$ cat config.mk
export PLATFORM = asap7
export DESIGN_NAME = fb_port_arbiter
export DESIGN_NICKNAME = d
export VERILOG_FILES = /design/src/rtl/fb_port_arbiter.sv
export SDC_FILE = /design/constraint.sdc
export NUM_CORES = 1
export LEC_CHECK = 0
export ABC_AREA = 1
export BUFFER_PORTS_ARGS = -buffer_cell BUFx2_ASAP7_75t_R
export CELL_PAD_IN_SITES_DETAIL_PLACEMENT = 1
export CELL_PAD_IN_SITES_GLOBAL_PLACEMENT = 2
export CORE_UTILIZATION = 26
export CORNER = BC
export CTS_CLUSTER_DIAMETER = 50
export DETAILED_ROUTE_END_ITERATION = 10
export HOLD_SLACK_MARGIN = 6.0
export PLACE_DENSITY_LB_ADDON = 0.2
export SKIP_CTS_REPAIR_TIMING = 1
export SLEW_MARGIN = 25
export SYNTH_ARGS = -nofsm -noshare
export SYNTH_HDL_FRONTEND = slang
export SYNTH_SLANG_ARGS = --single-unit
$ cat constraint.sdc
# times in ps, capacitances in fF
create_clock -name clk -period 210 [get_ports clk]
set_input_delay 31.5 -clock clk [delete_from_list [all_inputs] [get_ports clk]]
set_output_delay 31.5 -clock clk [all_outputs]
set_load 0.5 [all_outputs]
$ cat src/rtl/fb_port_arbiter.sv
// Framebuffer port arbiter: one single-port RAM shared by VGA scan-out, the Core,
// encoder-driven pixel plotting and a clear-screen engine (VGA > clear > round-robin Core/plot).
module fb_port_arbiter #(
    parameter int AW    = 15,
    parameter int DW    = 16,
    parameter int DEPTH = 19200
) (
    input  logic          clk,
    input  logic          rstN,
    input  logic          vga_req,
    input  logic [AW-1:0] vga_addr,
    output logic          vga_gnt,
    output logic          vga_rvalid,
    output logic [DW-1:0] vga_rdata,
    input  logic          core_req,
    input  logic          core_we,
    input  logic [AW-1:0] core_addr,
    input  logic [DW-1:0] core_wdata,
    output logic          core_gnt,
    output logic          core_rvalid,
    output logic [DW-1:0] core_rdata,
    input  logic          plot_req,
    input  logic [AW-1:0] plot_addr,
    input  logic [DW-1:0] plot_wdata,
    output logic          plot_gnt,
    input  logic          clr_start,
    input  logic [DW-1:0] clr_color,
    output logic          clr_busy,
    output logic          mem_en,
    output logic          mem_we,
    output logic [AW-1:0] mem_addr,
    output logic [DW-1:0] mem_wdata,
    input  logic [DW-1:0] mem_rdata
);

    typedef enum logic {IDLE, CLEAR} clrState_t;

    clrState_t     state;
    clrState_t     stateNext;
    logic [AW-1:0] clrAddr;
    logic [DW-1:0] clrColor;
    logic          clrWrite;
    logic          clrLast;
    logic          lastCore;
    logic          vgaRd_p1;
    logic          coreRd_p1;

    assign clrLast = (clrAddr == AW'(DEPTH - 1));

    always_comb begin
        vga_gnt   = 1'b0;
        core_gnt  = 1'b0;
        plot_gnt  = 1'b0;
        clrWrite  = 1'b0;
        mem_en    = 1'b0;
        mem_we    = 1'b0;
        mem_addr  = '0;
        mem_wdata = '0;
        stateNext = state;
        if (rstN) begin
            if (vga_req) begin
                vga_gnt  = 1'b1;
                mem_en   = 1'b1;
                mem_addr = vga_addr;
            end else if (state == CLEAR) begin
                clrWrite  = 1'b1;
                mem_en    = 1'b1;
                mem_we    = 1'b1;
                mem_addr  = clrAddr;
                mem_wdata = clrColor;
            // on a tie the requester not served last wins
            end else if (core_req && (!plot_req || !lastCore)) begin
                core_gnt  = 1'b1;
                mem_en    = 1'b1;
                mem_we    = core_we;
                mem_addr  = core_addr;
                mem_wdata = core_wdata;
            end else if (plot_req) begin
                plot_gnt  = 1'b1;
                mem_en    = 1'b1;
                mem_we    = 1'b1;
                mem_addr  = plot_addr;
                mem_wdata = plot_wdata;
            end
        end
        case (state)
            IDLE:    if (clr_start) stateNext = CLEAR;
            CLEAR:   if (clrWrite && clrLast) stateNext = IDLE;
            default: stateNext = IDLE;
        endcase
    end

    always_ff @(posedge clk) begin
        if (!rstN) state <= IDLE;
        else       state <= stateNext;
    end

    always_ff @(posedge clk) begin
        if (!rstN) begin
            clrAddr   <= '0;
            clrColor  <= '0;
            lastCore  <= 1'b1;
            vgaRd_p1  <= 1'b0;
            coreRd_p1 <= 1'b0;
        end else begin
            if (state == IDLE && clr_start) begin
                clrColor <= clr_color;
                clrAddr  <= '0;
            end else if (clrWrite) begin
                clrAddr <= clrLast ? '0 : clrAddr + AW'(1);
            end
            if (core_gnt)      lastCore <= 1'b1;
            else if (plot_gnt) lastCore <= 1'b0;
            vgaRd_p1  <= vga_gnt;
            coreRd_p1 <= core_gnt & ~core_we;
        end
    end

    // read data returns one cycle after the grant; suppressed if reset hits the data cycle
    assign vga_rvalid  = vgaRd_p1 & rstN;
    assign core_rvalid = coreRd_p1 & rstN;
    assign vga_rdata   = mem_rdata;
    assign core_rdata  = mem_rdata;
    assign clr_busy    = (state == CLEAR);

endmodule

$ cat asap7_excerpts/config.mk
# Some lines of asap7/config.mk
# The design's config.mk overrides what is set with ?=.
export DONT_USE_CELLS          = *x1p*_ASAP7* *xp*_ASAP7*
export DONT_USE_CELLS          += SDF* ICG*
export PLACE_DENSITY ?= 0.60
export MIN_ROUTING_LAYER       ?= M2
export MIN_CLK_ROUTING_LAYER   ?= M4
export MAX_ROUTING_LAYER       ?= M7
$ cat asap7_excerpts/tech.lef
# Some lines of asap7/lef/asap7_tech_1x_201209.lef
LAYER M1
  TYPE ROUTING ;
  DIRECTION VERTICAL ;
  PITCH 0.036 ;
  WIDTH 0.018 ;
END M1
LAYER M2
  TYPE ROUTING ;
  DIRECTION HORIZONTAL ;
  WIDTH 0.018 ;
  PITCH 0.045 0.036 ;
END M2
LAYER M3
  TYPE ROUTING ;
  DIRECTION VERTICAL ;
  PITCH 0.036 ;
  WIDTH 0.018 ;
END M3
LAYER M4
  TYPE ROUTING ;
  DIRECTION HORIZONTAL ;
  PITCH 0.048 ;
  WIDTH 0.024 ;
END M4
LAYER M5
  TYPE ROUTING ;
  DIRECTION VERTICAL ;
  PITCH 0.048 ;
  WIDTH 0.024 ;
END M5
LAYER M6
  TYPE ROUTING ;
  DIRECTION HORIZONTAL ;
  PITCH 0.064 ;
  WIDTH 0.032 ;
END M6
LAYER M7
  TYPE ROUTING ;
  DIRECTION VERTICAL ;
  PITCH 0.064 ;
  WIDTH 0.032 ;
  TYPE ROUTING ;
  DIRECTION VERTICAL ;
END M7
# Some lines of asap7/lef/asap7sc7p5t_28_R_1x_220121a.lef
SITE asap7sc7p5t
  CLASS CORE ;
  SIZE 0.054 BY 0.270 ;
END asap7sc7p5t
$ cat asap7_excerpts/setRC.tcl
# Some lines of asap7/setRC.tcl
# Resistance in kohm and capacitance in fF, per um of wire. Final timing uses extracted values instead.
set_layer_rc -layer M2 -resistance 4.62311E-02 -capacitance 1.84542E-01
set_layer_rc -layer M3 -resistance 3.63251E-02 -capacitance 1.53955E-01
set_layer_rc -layer M4 -resistance 2.03083E-02 -capacitance 1.89434E-01
set_layer_rc -layer M5 -resistance 1.93005E-02 -capacitance 1.71593E-01
set_layer_rc -layer M6 -resistance 1.18619E-02 -capacitance 1.76146E-01
set_layer_rc -layer M7 -resistance 1.25311E-02 -capacitance 1.47030E-01
set_wire_rc -signal -resistance 3.23151E-02 -capacitance 1.73323E-01
set_wire_rc -clock -resistance 5.13971E-02 -capacitance 1.44549E-01
$ cat asap7_excerpts/cells.lib
/* Parts of the Liberty data used for synthesis and timing (excerpt, values as in the source). It
   holds, for a selection of cell families, the type with the most total area after synthesis (run
   1). It also covers part of the worst setup path after synthesis (run 1). Some of that path's arcs
   have their delay table, in full. Units and nominal conditions, the same in each file, are given
   once. Everything else is left out. */
/* asap7/lib/NLDM/asap7sc7p5t_INVBUF_RVT_FF_nldm_220122.lib.gz */
library (asap7sc7p5t_INVBUF_RVT_FF_nldm_211120) {
  delay_model : table_lookup;
  capacitive_load_unit (1,ff);
  leakage_power_unit : "1pW";
  time_unit : "1ps";
  voltage_unit : "1V";
  nom_temperature : 0;
  nom_voltage : 0.77;
  operating_conditions (PVT_0P77V_0C) {
    process : 1;
    temperature : 0;
    voltage : 0.77;
  }
  lu_table_template (delay_template_7x7_x1) {
    variable_1 : input_net_transition;
    variable_2 : total_output_net_capacitance;
  }
  cell (BUFx6f_ASAP7_75t_R) {
    area : 0.1458;
    pin (Y) {
      direction : output;
      function : "A";
      timing () {
        related_pin : "A";
        timing_sense : positive_unate;
        timing_type : combinational;
        cell_rise (delay_template_7x7_x1) {
          index_1 ("5, 10, 20, 40, 80, 160, 320");
          index_2 ("2.88, 5.76, 11.52, 23.04, 46.08, 92.16, 184.32");
          values ( \
            "11.1796, 12.8783, 15.8158, 21.211, 31.6714, 52.4367, 93.878", \
            "12.7552, 14.4453, 17.3573, 22.7503, 33.1754, 54.0266, 95.4381", \
            "15.2904, 17.0001, 19.9247, 25.3504, 35.7968, 56.5456, 97.9057", \
            "18.7636, 20.5212, 23.5191, 28.9429, 39.4394, 60.216, 101.649", \
            "23.2679, 25.1298, 28.2278, 33.6601, 44.03, 64.9119, 106.453", \
            "28.7549, 30.8306, 34.1025, 39.6278, 50.11, 70.8639, 112.367", \
            "34.8474, 37.2272, 40.9109, 46.8083, 57.3144, 77.7961, 119.399" \
          );
        }
      }
    }
    pin (A) {
      direction : input;
      capacitance : 1.33316;
    }
  }
  cell (INVx1_ASAP7_75t_R) {
    area : 0.04374;
    leakage_power () {
      value : 32.6162;
    }
    pin (Y) {
      direction : output;
      function : "!A";
    }
    pin (A) {
      direction : input;
      capacitance : 0.683716;
    }
  }
  cell (INVx6_ASAP7_75t_R) {
    area : 0.11664;
    pin (Y) {
      direction : output;
      function : "!A";
      timing () {
        related_pin : "A";
        timing_sense : negative_unate;
        timing_type : combinational;
        cell_fall (delay_template_7x7_x1) {
          index_1 ("5, 10, 20, 40, 80, 160, 320");
          index_2 ("5.76, 11.52, 23.04, 46.08, 92.16, 184.32, 368.64");
          values ( \
            "5.25923, 7.54558, 12.1706, 21.2381, 39.4005, 75.7001, 148.283", \
            "6.56404, 9.11547, 13.6997, 22.7737, 41.0321, 77.1769, 149.725", \
            "8.30547, 11.6861, 16.925, 26.0873, 44.2612, 80.4318, 152.933", \
            "10.4255, 14.952, 21.8546, 32.4098, 50.4768, 86.7241, 159.118", \
            "12.9599, 18.9904, 28.2616, 42.1394, 63.324, 99.651, 172.202", \
            "15.8045, 23.828, 36.2248, 54.9012, 82.6565, 125.301, 197.909", \
            "18.2501, 29.0229, 45.5767, 70.5255, 107.816, 163.321, 248.183" \
          );
        }
      }
    }
    pin (A) {
      direction : input;
      capacitance : 3.86653;
    }
  }
}
/* asap7/lib/NLDM/asap7sc7p5t_OA_RVT_FF_nldm_211120.lib.gz */
library (asap7sc7p5t_OA_RVT_FF_nldm_211120) {
  lu_table_template (delay_template_7x7_x1) {
    variable_1 : input_net_transition;
    variable_2 : total_output_net_capacitance;
  }
  cell (OA21x2_ASAP7_75t_R) {
    area : 0.10206;
    pin (Y) {
      direction : output;
      function : "(A1 * B) + (A2 * B)";
      timing () {
        related_pin : "A1";
        timing_sense : positive_unate;
        timing_type : combinational;
        cell_fall (delay_template_7x7_x1) {
          index_1 ("5, 10, 20, 40, 80, 160, 320");
          index_2 ("1.44, 2.88, 5.76, 11.52, 23.04, 46.08, 92.16");
          values ( \
            "16.9888, 19.4744, 23.5925, 30.8285, 44.4644, 71.2803, 124.764", \
            "18.0556, 20.5361, 24.6566, 31.9028, 45.534, 72.3642, 125.871", \
            "20.2547, 22.7275, 26.8179, 34.0033, 47.6281, 74.5127, 127.923", \
            "23.7309, 26.284, 30.5035, 37.8566, 51.5199, 78.3427, 131.831", \
            "29.0106, 31.7012, 36.047, 43.5237, 57.2979, 84.1206, 137.581", \
            "36.7434, 39.6477, 44.2654, 51.9074, 65.7758, 92.7177, 146.326", \
            "48.0763, 51.3305, 56.2412, 64.256, 78.4745, 105.434, 158.912" \
          );
        }
      }
    }
    pin (A1) {
      direction : input;
      capacitance : 0.618357;
    }
    pin (A2) {
      direction : input;
      capacitance : 0.64849;
    }
    pin (B) {
      direction : input;
      capacitance : 0.636321;
    }
  }
  cell (OAI21x1_ASAP7_75t_R) {
    area : 0.11664;
    leakage_power () {
      value : 91.5746;
    }
    pin (Y) {
      direction : output;
      function : "(!A1 * !A2) + (!B)";
    }
    pin (A1) {
      direction : input;
      capacitance : 1.23921;
    }
    pin (A2) {
      direction : input;
      capacitance : 1.07892;
    }
    pin (B) {
      direction : input;
      capacitance : 1.37889;
    }
  }
}
/* asap7/lib/NLDM/asap7sc7p5t_SEQ_RVT_FF_nldm_220123.lib */
library (asap7sc7p5t_SEQ_RVT_FF_nldm_220123) {
  cell (DFFHQNx1_ASAP7_75t_R) {
    area : 0.2916;
    leakage_power () {
      value : 150.698;
    }
    pin (QN) {
      direction : output;
      function : "IQN";
    }
    pin (CLK) {
      direction : input;
      capacitance : 0.52201;
    }
    pin (D) {
      direction : input;
      capacitance : 0.62135;
    }
    ff (IQN,IQNN) {
      clocked_on : "CLK";
      next_state : "!D";
    }
  }
}
-- Use of the excerpt's cells after synthesis (run 1)
- instances and area (cell type ; number ; area (µm²)):
    DFFHQNx1 ; 35 ; 10.206
    OAI21x1 ; 54 ; 6.299
    OA21x2 ; 49 ; 5.001
    INVx1 ; 73 ; 3.193
    BUFx6f ; 1 ; 0.146
    INVx6 ; 1 ; 0.117
    other types (26) ; 184 ; 18.458
    total ; 397 ; 43.419

-- Worst setup path after synthesis (run 1), arc by arc
Ideal clock, no wire load.
- kind: in2out
- arrival at the input port: 31.5 ps
- arcs (cell type ; arc ; transitions ; input transition (ps) ; fanout ; load capacitance (fF) ; arc delay (ps) ; arrival at the output (ps)):
    BUFx6f ; A -> Y ; rise -> rise ; 0.0 ; 10 ; 7.92 ; 12.4 ; 43.9
    INVx3 ; A -> Y ; rise -> fall ; 11.3 ; 2 ; 1.22 ; 4.8 ; 48.7
    OA21x2 ; A1 -> Y ; fall -> fall ; 5.2 ; 8 ; 6.28 ; 24.3 ; 73.0
    NAND2x2 ; A -> Y ; fall -> rise ; 19.9 ; 3 ; 6.05 ; 19.1 ; 92.1
    INVx6 ; A -> Y ; rise -> fall ; 25.1 ; 8 ; 10.87 ; 12.1 ; 104.2
    BUFx12f ; A -> Y ; fall -> fall ; 15.1 ; 10 ; 11.14 ; 17.0 ; 121.2
    AOI22x1 ; A1 -> Y ; fall -> rise ; 9.3 ; 1 ; 1.38 ; 12.0 ; 133.2
    OAI21x1 ; B -> Y ; rise -> fall ; 16.8 ; 1 ; 0.50 ; 8.5 ; 141.7
- arrival: 141.7 ps
- data required time: 178.5 ps
- path slack: 36.8 ps

==> results of run 1 <==
[cell families after synthesis]
family                 Yosys count  synth area share
flip-flops                      35             0.235
XOR/XNOR                         1           0.00369
AND/OR/NAND/NOR                 84             0.199
AO/OA/AOI/OAI                  148             0.381
buffers and inverters          129             0.181
[cell type report]
cell class	instances	area, µm²	area share
timing repair inverter	1	0.0875	0.00154
clock buffer	7	0.860	0.0151
sequential	35	10.2	0.180
inverter	79	3.69	0.0649
timing repair buffer	174	13.8	0.243
tap	94	2.74	0.0482
multi-input combinational	233	25.5	0.448
[flip-flops by register name (all words and copies together), names as in the netlist]
register and cells:
clrAddr 15, clrColor 16, clr_busy 1, coreRd_p1 1, lastCore 1, vgaRd_p1 1
[cells in the mapped netlist, types with 2 or more instances]
| cell type | count | area share |
|---|---|---|
| OA211x2 | 2 | 0.0054 |
| INVx2 | 2 | 0.0027 |
| NAND3x1 | 6 | 0.022 |
| AND3x1 | 20 | 0.040 |
| AND2x2 | 7 | 0.014 |
| NOR3x1 | 3 | 0.011 |
| INVx3 | 2 | 0.0034 |
| AO21x1 | 20 | 0.040 |
| DFFHQNx1 | 35 | 0.24 |
| INVx1 | 73 | 0.074 |
| OAI21x1 | 54 | 0.15 |
| BUFx2 | 42 | 0.071 |
| AOI21x1 | 5 | 0.013 |
| BUFx12f | 2 | 0.012 |
| NOR2x1 | 24 | 0.048 |
| NAND2x1 | 15 | 0.030 |
| NOR2x2 | 3 | 0.010 |
| BUFx3 | 4 | 0.0081 |
| AOI22x1 | 16 | 0.054 |
| AOI211x1 | 2 | 0.0081 |
| OA21x2 | 49 | 0.12 |
[power by group through the flow]
stage | logic (W) | clock network [W] | registers [W]
after floorplan | 0.000154 | 0 | 0.000277
after global placement | 0.000212 | 0 | 0.000278
after detailed placement | 0.000213 | 0 | 0.000278
after CTS | 0.000213 | 0.000192 | 0.000270
after global routing | 0.000246 | 0.000197 | 0.000269
final | 0.000234 | 0.000186 | 0.000269
[stage by stage]
step / area (µm²) / TNS [ps] / hold WS, ps / utilization
finish: 56.9 / -305 / 9.71 / 0.349
global route: 56.9 / -561 / 9.71 / 0.349
CTS: 53.7 / -805 / -2.94 / 0.329
detailed placement: 52.9 / 0 / 43.1 / 0.324
global placement: 52.9 / 0 / 42.9 / 0.324
floorplan: 43.4 / 0 / 27.9 / -
[worst paths after layout]
check	start	to	slack [ps]	cells past startpoint
min reg2reg	lastCore	lastCore	48	2
max reg2reg	clr_busy	clrAddr[11]	16	8
max	clr_busy	mem_wdata[7]	-17	6
min	core_we	coreRd_p1	10	3
[cells in the final DEF, fill, tap and decap left out, types with 5 or more instances in the layout]
master / count
AND2x2: 7
AND3x1: 20
AO21x1: 19
AOI21x1: 5
AOI22x1: 16
BUFx2: 124
BUFx3: 45
BUFx4: 5
DFFHQNx1: 34
INVx1: 73
NAND2x1: 15
NAND3x1: 6
NOR2x1: 24
OA21x2: 49
OAI21x1: 54
[routing by layer]
| layer | vias up | GRT usage | wire, µm | part of all wire |
|---|---|---|---|---|
| M4 | 119 | 0.0200 | 75 | 0.062 |
| M1 | 1525 | - | - | - |
| M5 | 0 | 0.0393 | 98 | 0.082 |
| M3 | 192 | 0.104 | 501 | 0.42 |
| M6 | 0 | 0 | 0 | 0 |
| M2 | 1894 | 0.152 | 527 | 0.44 |
| M7 | - | 0 | 0 | 0 |
[worst register-to-register path, stage by stage (launching register included)]
cell	delay [ps]
DFFHQNx2	50
BUFx3	19
NOR3x2	15
BUFx3	20
NAND2x1	17
NOR2x2	17
INVx2	13
OAI21x1	19
AOI21x1	15
==> results.txt, run 1 <==
Routability Congestion - 0.536
Most used DFF post-synth - DFFHQNx1
CP required - 179 ps
CP Max Fanout - 8
Comb pwr share - 0.340
Routed WL - 1200 µm
die span in x - 14.9 µm
insertion delay to the later sink of the worst-skew pair - 41 ps
core box area - 163 µm²
fillcell total - 1077
Post-Syn Area - 43.4 µm²
Antenna Nets Post-Route - 0
NetSw - 0.000199 W
CTS root buffer - BUFx4
Final Hold Vio Count - 0
min Tclk post-route - 227 ps
Net Sw Frac - 0.288
Die ar. - 223 µm²
routed length per instance - 1.93 µm
hold crit path type - in2reg
number of top-level pins - 187
row count - 47
WS Path Type - reg2out
First-pass DRT Iterations - 3
Global Route Usage Sum - 0.0636
Setup Skew - 2.47 ps
Die Ht - 14.9 µm
Final Non-Filler Cells - 623
synthesis-stage register bit count - 35
DR DRC count - 0
n_diodes - 0
Buffers & Inverters on Critical Path - 2
P_leak - 35.1 nW
vias in the first global route - 3661
slew margin rel. - 0.705
Worst Max-Slew Pin Slew - 94.5 ps
H-tree levels - 2
clock buffer depth - 2
share of cells above drive strength 1 - 0.486
via count - 3730
crit end category - output pin
Pins Over Slew Limit - 0
total power draw - 0.000690 W
CP top delay family - flip-flops
largest net degree at the start of global routing - 20
DP Worst Slack - 10.3 ps
DRT iter0 DRCs - 70
yosys warns - 1
PwrDens - 12100 nW/µm²
CTS buffer count - 5
register area share after synthesis - 0.235
Power Internal - 0.000491 W
Tcrit/Tclk final - 1.08
HPWL Detailed - 966 µm
Sequential Power Share - 0.390
Worst path max stage delay - 51 ps
TritonCTS clock tree - done
Starting Density - 0.266
CP max-delay cell - DFFHQNx2
failing checks - setup timing
Layout Nets - 645
Overflow after GRT - 0
Final setup viols - 32
first-pass GRT wire length - 1830 µm
detail-routed via count per cell - 5.99
RSZ-0062 raised after global routing - yes
Startpoint Class - flop
maximum vdd drop - 2.23 mV
Gate Count Post-Synth - 397
PortBufs - 138
status - finished with violations
clock share of power - 0.270
crit path DAT - 195 ps
CTS clk-pin slew, worst paths - 16 ps
Layout Area Growth over Synthesis - 31.0%
# Max-Cap Violations - 0
syn nets - 513
Clock Sink Count - 35
critical path, cell by cell - AND3x4, NAND2x2, INVx4, AOI22x1, OAI21x1, BUFx3
fin worst setup slack - -16.6 ps
mean area per synthesized cell - 0.109 µm²
post-synth cell types - 32
Async S/R FF share, synth - 0
Peak Freq - 4.41 GHz
dpl cells - 588
(Power assumes the default switching activity.)
==> run 2, diff against run 1 <==
ABC_AREA = 0   (was 1)
CORE_MARGIN = 1   (was default)
CORE_UTILIZATION = 24   (was 26)
==> run 2 against run 1 <==
The run still ends with setup timing unresolved; hold slack worse by 1.3 ps; flip-flop and latch count unchanged; critical path depth is the same; global-route usage increased by 0.13 points; cell count down 14%; count of clock-buffer cells in the layout increased by 1; first-iteration DRC count increased by 11%; non-clock buffer count is 9 higher; die area decreased by 8.8%; sequential share of layout area rose by 2.2 points; sequential power hardly changed; critical path type unchanged.
==> results.txt, run 2 <==
DP Worst Slack - 3.22 ps
Async S/R FF share, synth - 0
Comb pwr share - 0.266
synth cell count leaders - BUFx2 (51), DFFHQNx1 (35), NAND2x1 (35), AND2x2 (27), AND3x1 (24)
dpl cells - 504
# Max-Cap Violations - 0
Final setup viols - 33
CTS root buffer - BUFx4
Routed WL - 1180 µm
Peak Freq - 4.26 GHz
share of the synthesized area in the top cell type - 0.284
NetSw - 0.000173 W
CP Max Fanout - 8
Overflow after GRT - 0
register area share after synthesis - 0.284
Pins Over Slew Limit - 0
die span in x - 14.2 µm
Die ar. - 203 µm²
P_leak - 34.1 nW
Tcrit/Tclk final - 1.12
Starting Density - 0.243
top post-synthesis cells by area - DFFHQNx1 (28%), BUFx2 (10%), NAND2x1 (8.5%)
FF+latch area - 10.2 µm²
CTS clk-pin slew, worst paths - 17 ps
Setup Skew - 2.14 ps
CTS buffer count - 5
multi-input combinational cell area - 21.4 µm²
share of cells above drive strength 1 - 0.576
M2 WL - 450 µm
Layout Area Growth over Synthesis - 40.8%
Post-Syn Area - 36.0 µm²
DRT iter0 DRCs - 78
HPWL Detailed - 899 µm
n_diodes - 0
number of top-level pins - 187
largest net degree at the start of global routing - 34
yosys warns - 1
routed length per instance - 2.19 µm
post-synth top area cell - DFFHQNx1
final hold slack - 8.45 ps
CP required - 179 ps
min Tclk post-route - 235 ps
maximum vdd drop - 3.96 mV
Most used DFF post-synth - DFFHQNx1
First-pass DRT Iterations - 4
crit path DAT - 203 ps
placed cell area - 46.6 µm²
Buffers & Inverters on Critical Path - 2
Power Internal - 0.000536 W
row count - 45
max reg flops - 16
H-tree levels - 2
Layout Nets - 561
post-route cell area - 50.7 µm²
Global Route Usage Sum - 0.0648
crit end category - output pin
commonest non-fill, non-tap cell in the layout - BUFx2
Routability Congestion - 0.569
CP max-delay cell - DFFHQNx1
core box area - 148 µm²
Die Ht - 14.2 µm
Startpoint Class - flop
Gate Count Post-Synth - 310
setup TNS - -563 ps
failing checks - setup timing
Regs by FF count - clrColor: 16 flops, clrAddr: 15 flops
Worst Max-Slew Pin Slew - 80.1 ps
syn nets - 426
Clock Sink Count - 35
critical path, cell by cell - OA21x2, BUFx6f, AND2x2, OR3x1, AO32x1, BUFx2
PortBufs - 138
WS Path Type - reg2out
top-count cell post-synth - BUFx2
vias in the first global route - 3383
PwrDens - 14000 nW/µm²
Worst path max stage delay - 44 ps
fin worst setup slack - -24.6 ps
mean area per synthesized cell - 0.116 µm²
DR DRC count - 0
RSZ-0062 raised after global routing - yes
Final Hold Vio Count - 0
Final Non-Filler Cells - 536
commonest non-fill, non-tap cells in the layout - BUFx2 (130), BUFx3 (41), NAND2x1 (35)
post-synth cell types - 25
M3 Routed Length - 521 µm
Biggest register - clrColor
slew margin rel. - 0.750
insertion delay to the later sink of the worst-skew pair - 42 ps
clock share of power - 0.350
synthesis-stage register bit count - 35
Net Sw Frac - 0.244
hold crit path type - in2reg
first-pass GRT wire length - 1650 µm
CP top delay family - compound AO/OA/AOI/OAI gates
TritonCTS clock tree - done
via count - 3540
status - finished with violations
Antenna Nets Post-Route - 0
fillcell total - 928
detail-routed via count per cell - 6.60
clock buffer depth - 2
r2r setup slk - 8 ps
M4 WL - 92 µm
Sequential Power Share - 0.384
[run 2: power by group through the flow]
| stage | clock network (W) | logic (W) | registers [W] |
|---|---|---|---|
| finish | 0.000248 | 0.000188 | 0.000272 |
| global route | 0.000261 | 0.000197 | 0.000272 |
| CTS | 0.000253 | 0.000172 | 0.000272 |
| detailed placement | 0 | 0.000171 | 0.000281 |
| global placement | 0 | 0.000171 | 0.000281 |
| floorplan | 0 | 0.000110 | 0.000280 |
[run 2: final cells by class]
class,count,area share
clock buffer,8,0.0247
tap,90,0.0518
sequential,35,0.202
timing repair buffer,183,0.292
multi-input combinational,212,0.422
inverter,8,0.00748
[run 2: layer usage]
| layer | vias to the layer above | part of all wire | track usage |
|---|---|---|---|
| M5 | 3 | 0.094 | 0.0379 |
| M1 | 1348 | - | - |
| M3 | 222 | 0.44 | 0.120 |
| M4 | 145 | 0.078 | 0.0240 |
| M6 | 0 | 0 | 0.000325 |
| M2 | 1822 | 0.38 | 0.137 |
| M7 | - | 0 | 0 |
[run 2: worst register-to-register path: cells and delay by family, from the launching register on]
family,cells,stage delay [ps]
simple gates,3,101
flops,1,49
xor+xnor,1,27
buf+inv,1,18
[run 2: worst paths after layout]
kind / startpoint / end / cells past startpoint
min reg2reg: clrAddr[13] / clrAddr[14] / 2
max: lastCore / mem_addr[5] / 6
max reg2reg: clr_busy / clrAddr[6] / 5
min: clr_color[15] / clrColor[15] / 2
[run 2: cells by family (layout without fill, tap and decap cells)]
family | Yosys count | in the layout | synth area share
simple gates | 145 | 145 | 0.360
flops | 35 | 35 | 0.284
xor+xnor | 6 | 6 | 0.0271
compound gates | 61 | 61 | 0.207
buf+inv | 63 | 199 | 0.123
[run 2: metrics by stage]
stage	total power, W	util
detailed placement	0.000452	0.314
CTS	0.000697	0.323
floorplan	0.000390	-
global placement	0.000452	0.314
finish	0.000709	0.342
global route	0.000730	0.342
==> run 3, diff against run 2 <==
CELL_PAD_IN_SITES_DETAIL_PLACEMENT = 0   (was 1)
CELL_PAD_IN_SITES_GLOBAL_PLACEMENT = 1   (was 2)
CORE_UTILIZATION = 32   (was 24)
CTS_BUF_LIST = BUFx2_ASAP7_75t_R   (was default)
==> run 3 against run 2 <==
The flow still finishes with violations (setup timing); global-route usage increased by 0.83 points; sequential share of layout area increased by 0.72 points; clock skew increased by 1.4 ps; cell area decreased by 3.6%; combinational power decreased by 4%; hold slack improved by 0.86 ps; maximum frequency increased by 0.55%; count of clock-buffer cells in the layout decreased by 3; critical path type unchanged; wire length decreased by 13%; core utilization increased by 11 points; die area decreased by 22%.
==> results.txt, run 3 (same netlist as run 2, synthesis figures left out) <==
status - finished with violations
failing checks - setup timing
total power draw - 0.000588 W
maximum vdd drop - 4.30 mV
commonest non-fill, non-tap cells in the layout - BUFx2 (128), NAND2x1 (35), DFFHQNx1 (35)
commonest non-fill, non-tap cell in the layout - BUFx2
P_leak - 32.9 nW
number of top-level pins - 187
hold crit path type - in2reg
CP required - 179 ps
clock share of power - 0.228
multi-input combinational cell area - 22.0 µm²
Die ar. - 159 µm²
min Tclk post-route - 233 ps
Global Route Usage Sum - 0.0731
Sequential Power Share - 0.464
Die Ht - 12.6 µm
Clock Sink Count - 35
Layout Nets - 545
fillcell total - 606
HPWL Detailed - 791 µm
dpl cells - 489
crit path DAT - 202 ps
slew margin rel. - 0.766
# Max-Cap Violations - 0
Worst Max-Slew Pin Slew - 74.8 ps
Startpoint Class - flop
Net Sw Frac - 0.299
utilization after layout - 0.452
Comb pwr share - 0.308
CTS buffer count - 5
Layout Area Growth over Synthesis - 35.8%
routed length per instance - 2.02 µm
CTS clk-pin slew, worst paths - 28 ps
largest net degree at the start of global routing - 34
FF+latch area - 10.2 µm²
Power Internal - 0.000412 W
DRT iter0 DRCs - 105
row count - 38
WS Path Type - reg2out
detail-routed via count per cell - 6.63
Pins Over Slew Limit - 0
vias in the first global route - 3168
CP Max Fanout - 7
die span in x - 12.6 µm
TritonCTS clock tree - done
H-tree levels - 2
PwrDens - 12000 nW/µm²
CTS root buffer - BUFx2
Tcrit/Tclk final - 1.11
Regs by FF count - clrColor: 16 flops, clrAddr: 15 flops
Starting Density - 0.333
NetSw - 0.000176 W
Final Hold Vio Count - 0
share of cells above drive strength 1 - 0.574
Antenna Nets Post-Route - 0
Final Non-Filler Cells - 506
crit end category - output pin
core box area - 108 µm²
max reg flops - 16
fin worst setup slack - -23.3 ps
DR DRC count - 0
PortBufs - 138
Routability Congestion - 0.595
Peak Freq - 4.29 GHz
Overflow after GRT - 0
Routed WL - 1020 µm
via count - 3354
clock buffer depth - 2
n_diodes - 0
Final setup viols - 32
Biggest register - clrColor
insertion delay to the later sink of the worst-skew pair - 39 ps
Setup Skew - 3.59 ps
RSZ-0062 raised after global routing - yes
First-pass DRT Iterations - 4
first-pass GRT wire length - 1530 µm
[run 3: final cells by class]
| class | count | area share |
|---|---|---|
| repair buffers | 167 | 0.277 |
| clock buffers | 5 | 0.00746 |
| flip-flops and latches | 35 | 0.209 |
| inverters | 8 | 0.00776 |
| well taps | 76 | 0.0453 |
| clock inverters | 3 | 0.00477 |
| multi-input cells | 212 | 0.449 |
[run 3: worst max-delay path, cell delays in order (launching register included)]
cell and delay, ps:
DFFHQNx1 46, OA21x2 26, BUFx3 19, AND2x2 15
OR3x1 20, AO32x1 21, BUFx2 13
[run 3: final timing paths]
check,cells past startpoint,slack (ps),end,start
worst max-delay path,6,-23,mem_addr[12],lastCore
worst min-delay path,2,9,clrColor[9],clr_color[9]
worst max register to register,5,9,clrAddr[14],clrAddr[2]
worst min register to register,2,51,clrAddr[14],clrAddr[13]
[run 3: per-stage QoR]
stage | hold WS (ps) | setup WS, ps | area, µm² | setup TNS, ps
3_5_place_dp | 50.5 | 5.33 | 46.1 | 0
6_report | 9.31 | -23.3 | 48.9 | -604
4_1_cts | 8.30 | -35.9 | 46.7 | -942
2_1_floorplan | 34.5 | 7.42 | 36.0 | 0
5_1_grt | 6.75 | -29.8 | 48.9 | -835
3_3_place_gp | 49.6 | 6.17 | 46.1 | 0
[run 3: power groups by stage]
stage	Combinational [W]	Clock (W)	Sequential (W)
4_1_cts	0.000170	0.000137	0.000271
3_3_place_gp	0.000169	0	0.000281
3_5_place_dp	0.000169	0	0.000281
2_1_floorplan	0.000110	0	0.000280
5_1_grt	0.000190	0.000143	0.000274
6_report	0.000181	0.000134	0.000273
[run 3: layer usage]
metal,wire (µm),GRT usage,vias up
M6,0,0.000390,0
M4,101,0.0279,126
M1,-,-,1314
M2,409,0.168,1676
M3,411,0.119,235
M5,100,0.0494,3
M7,0,0,-
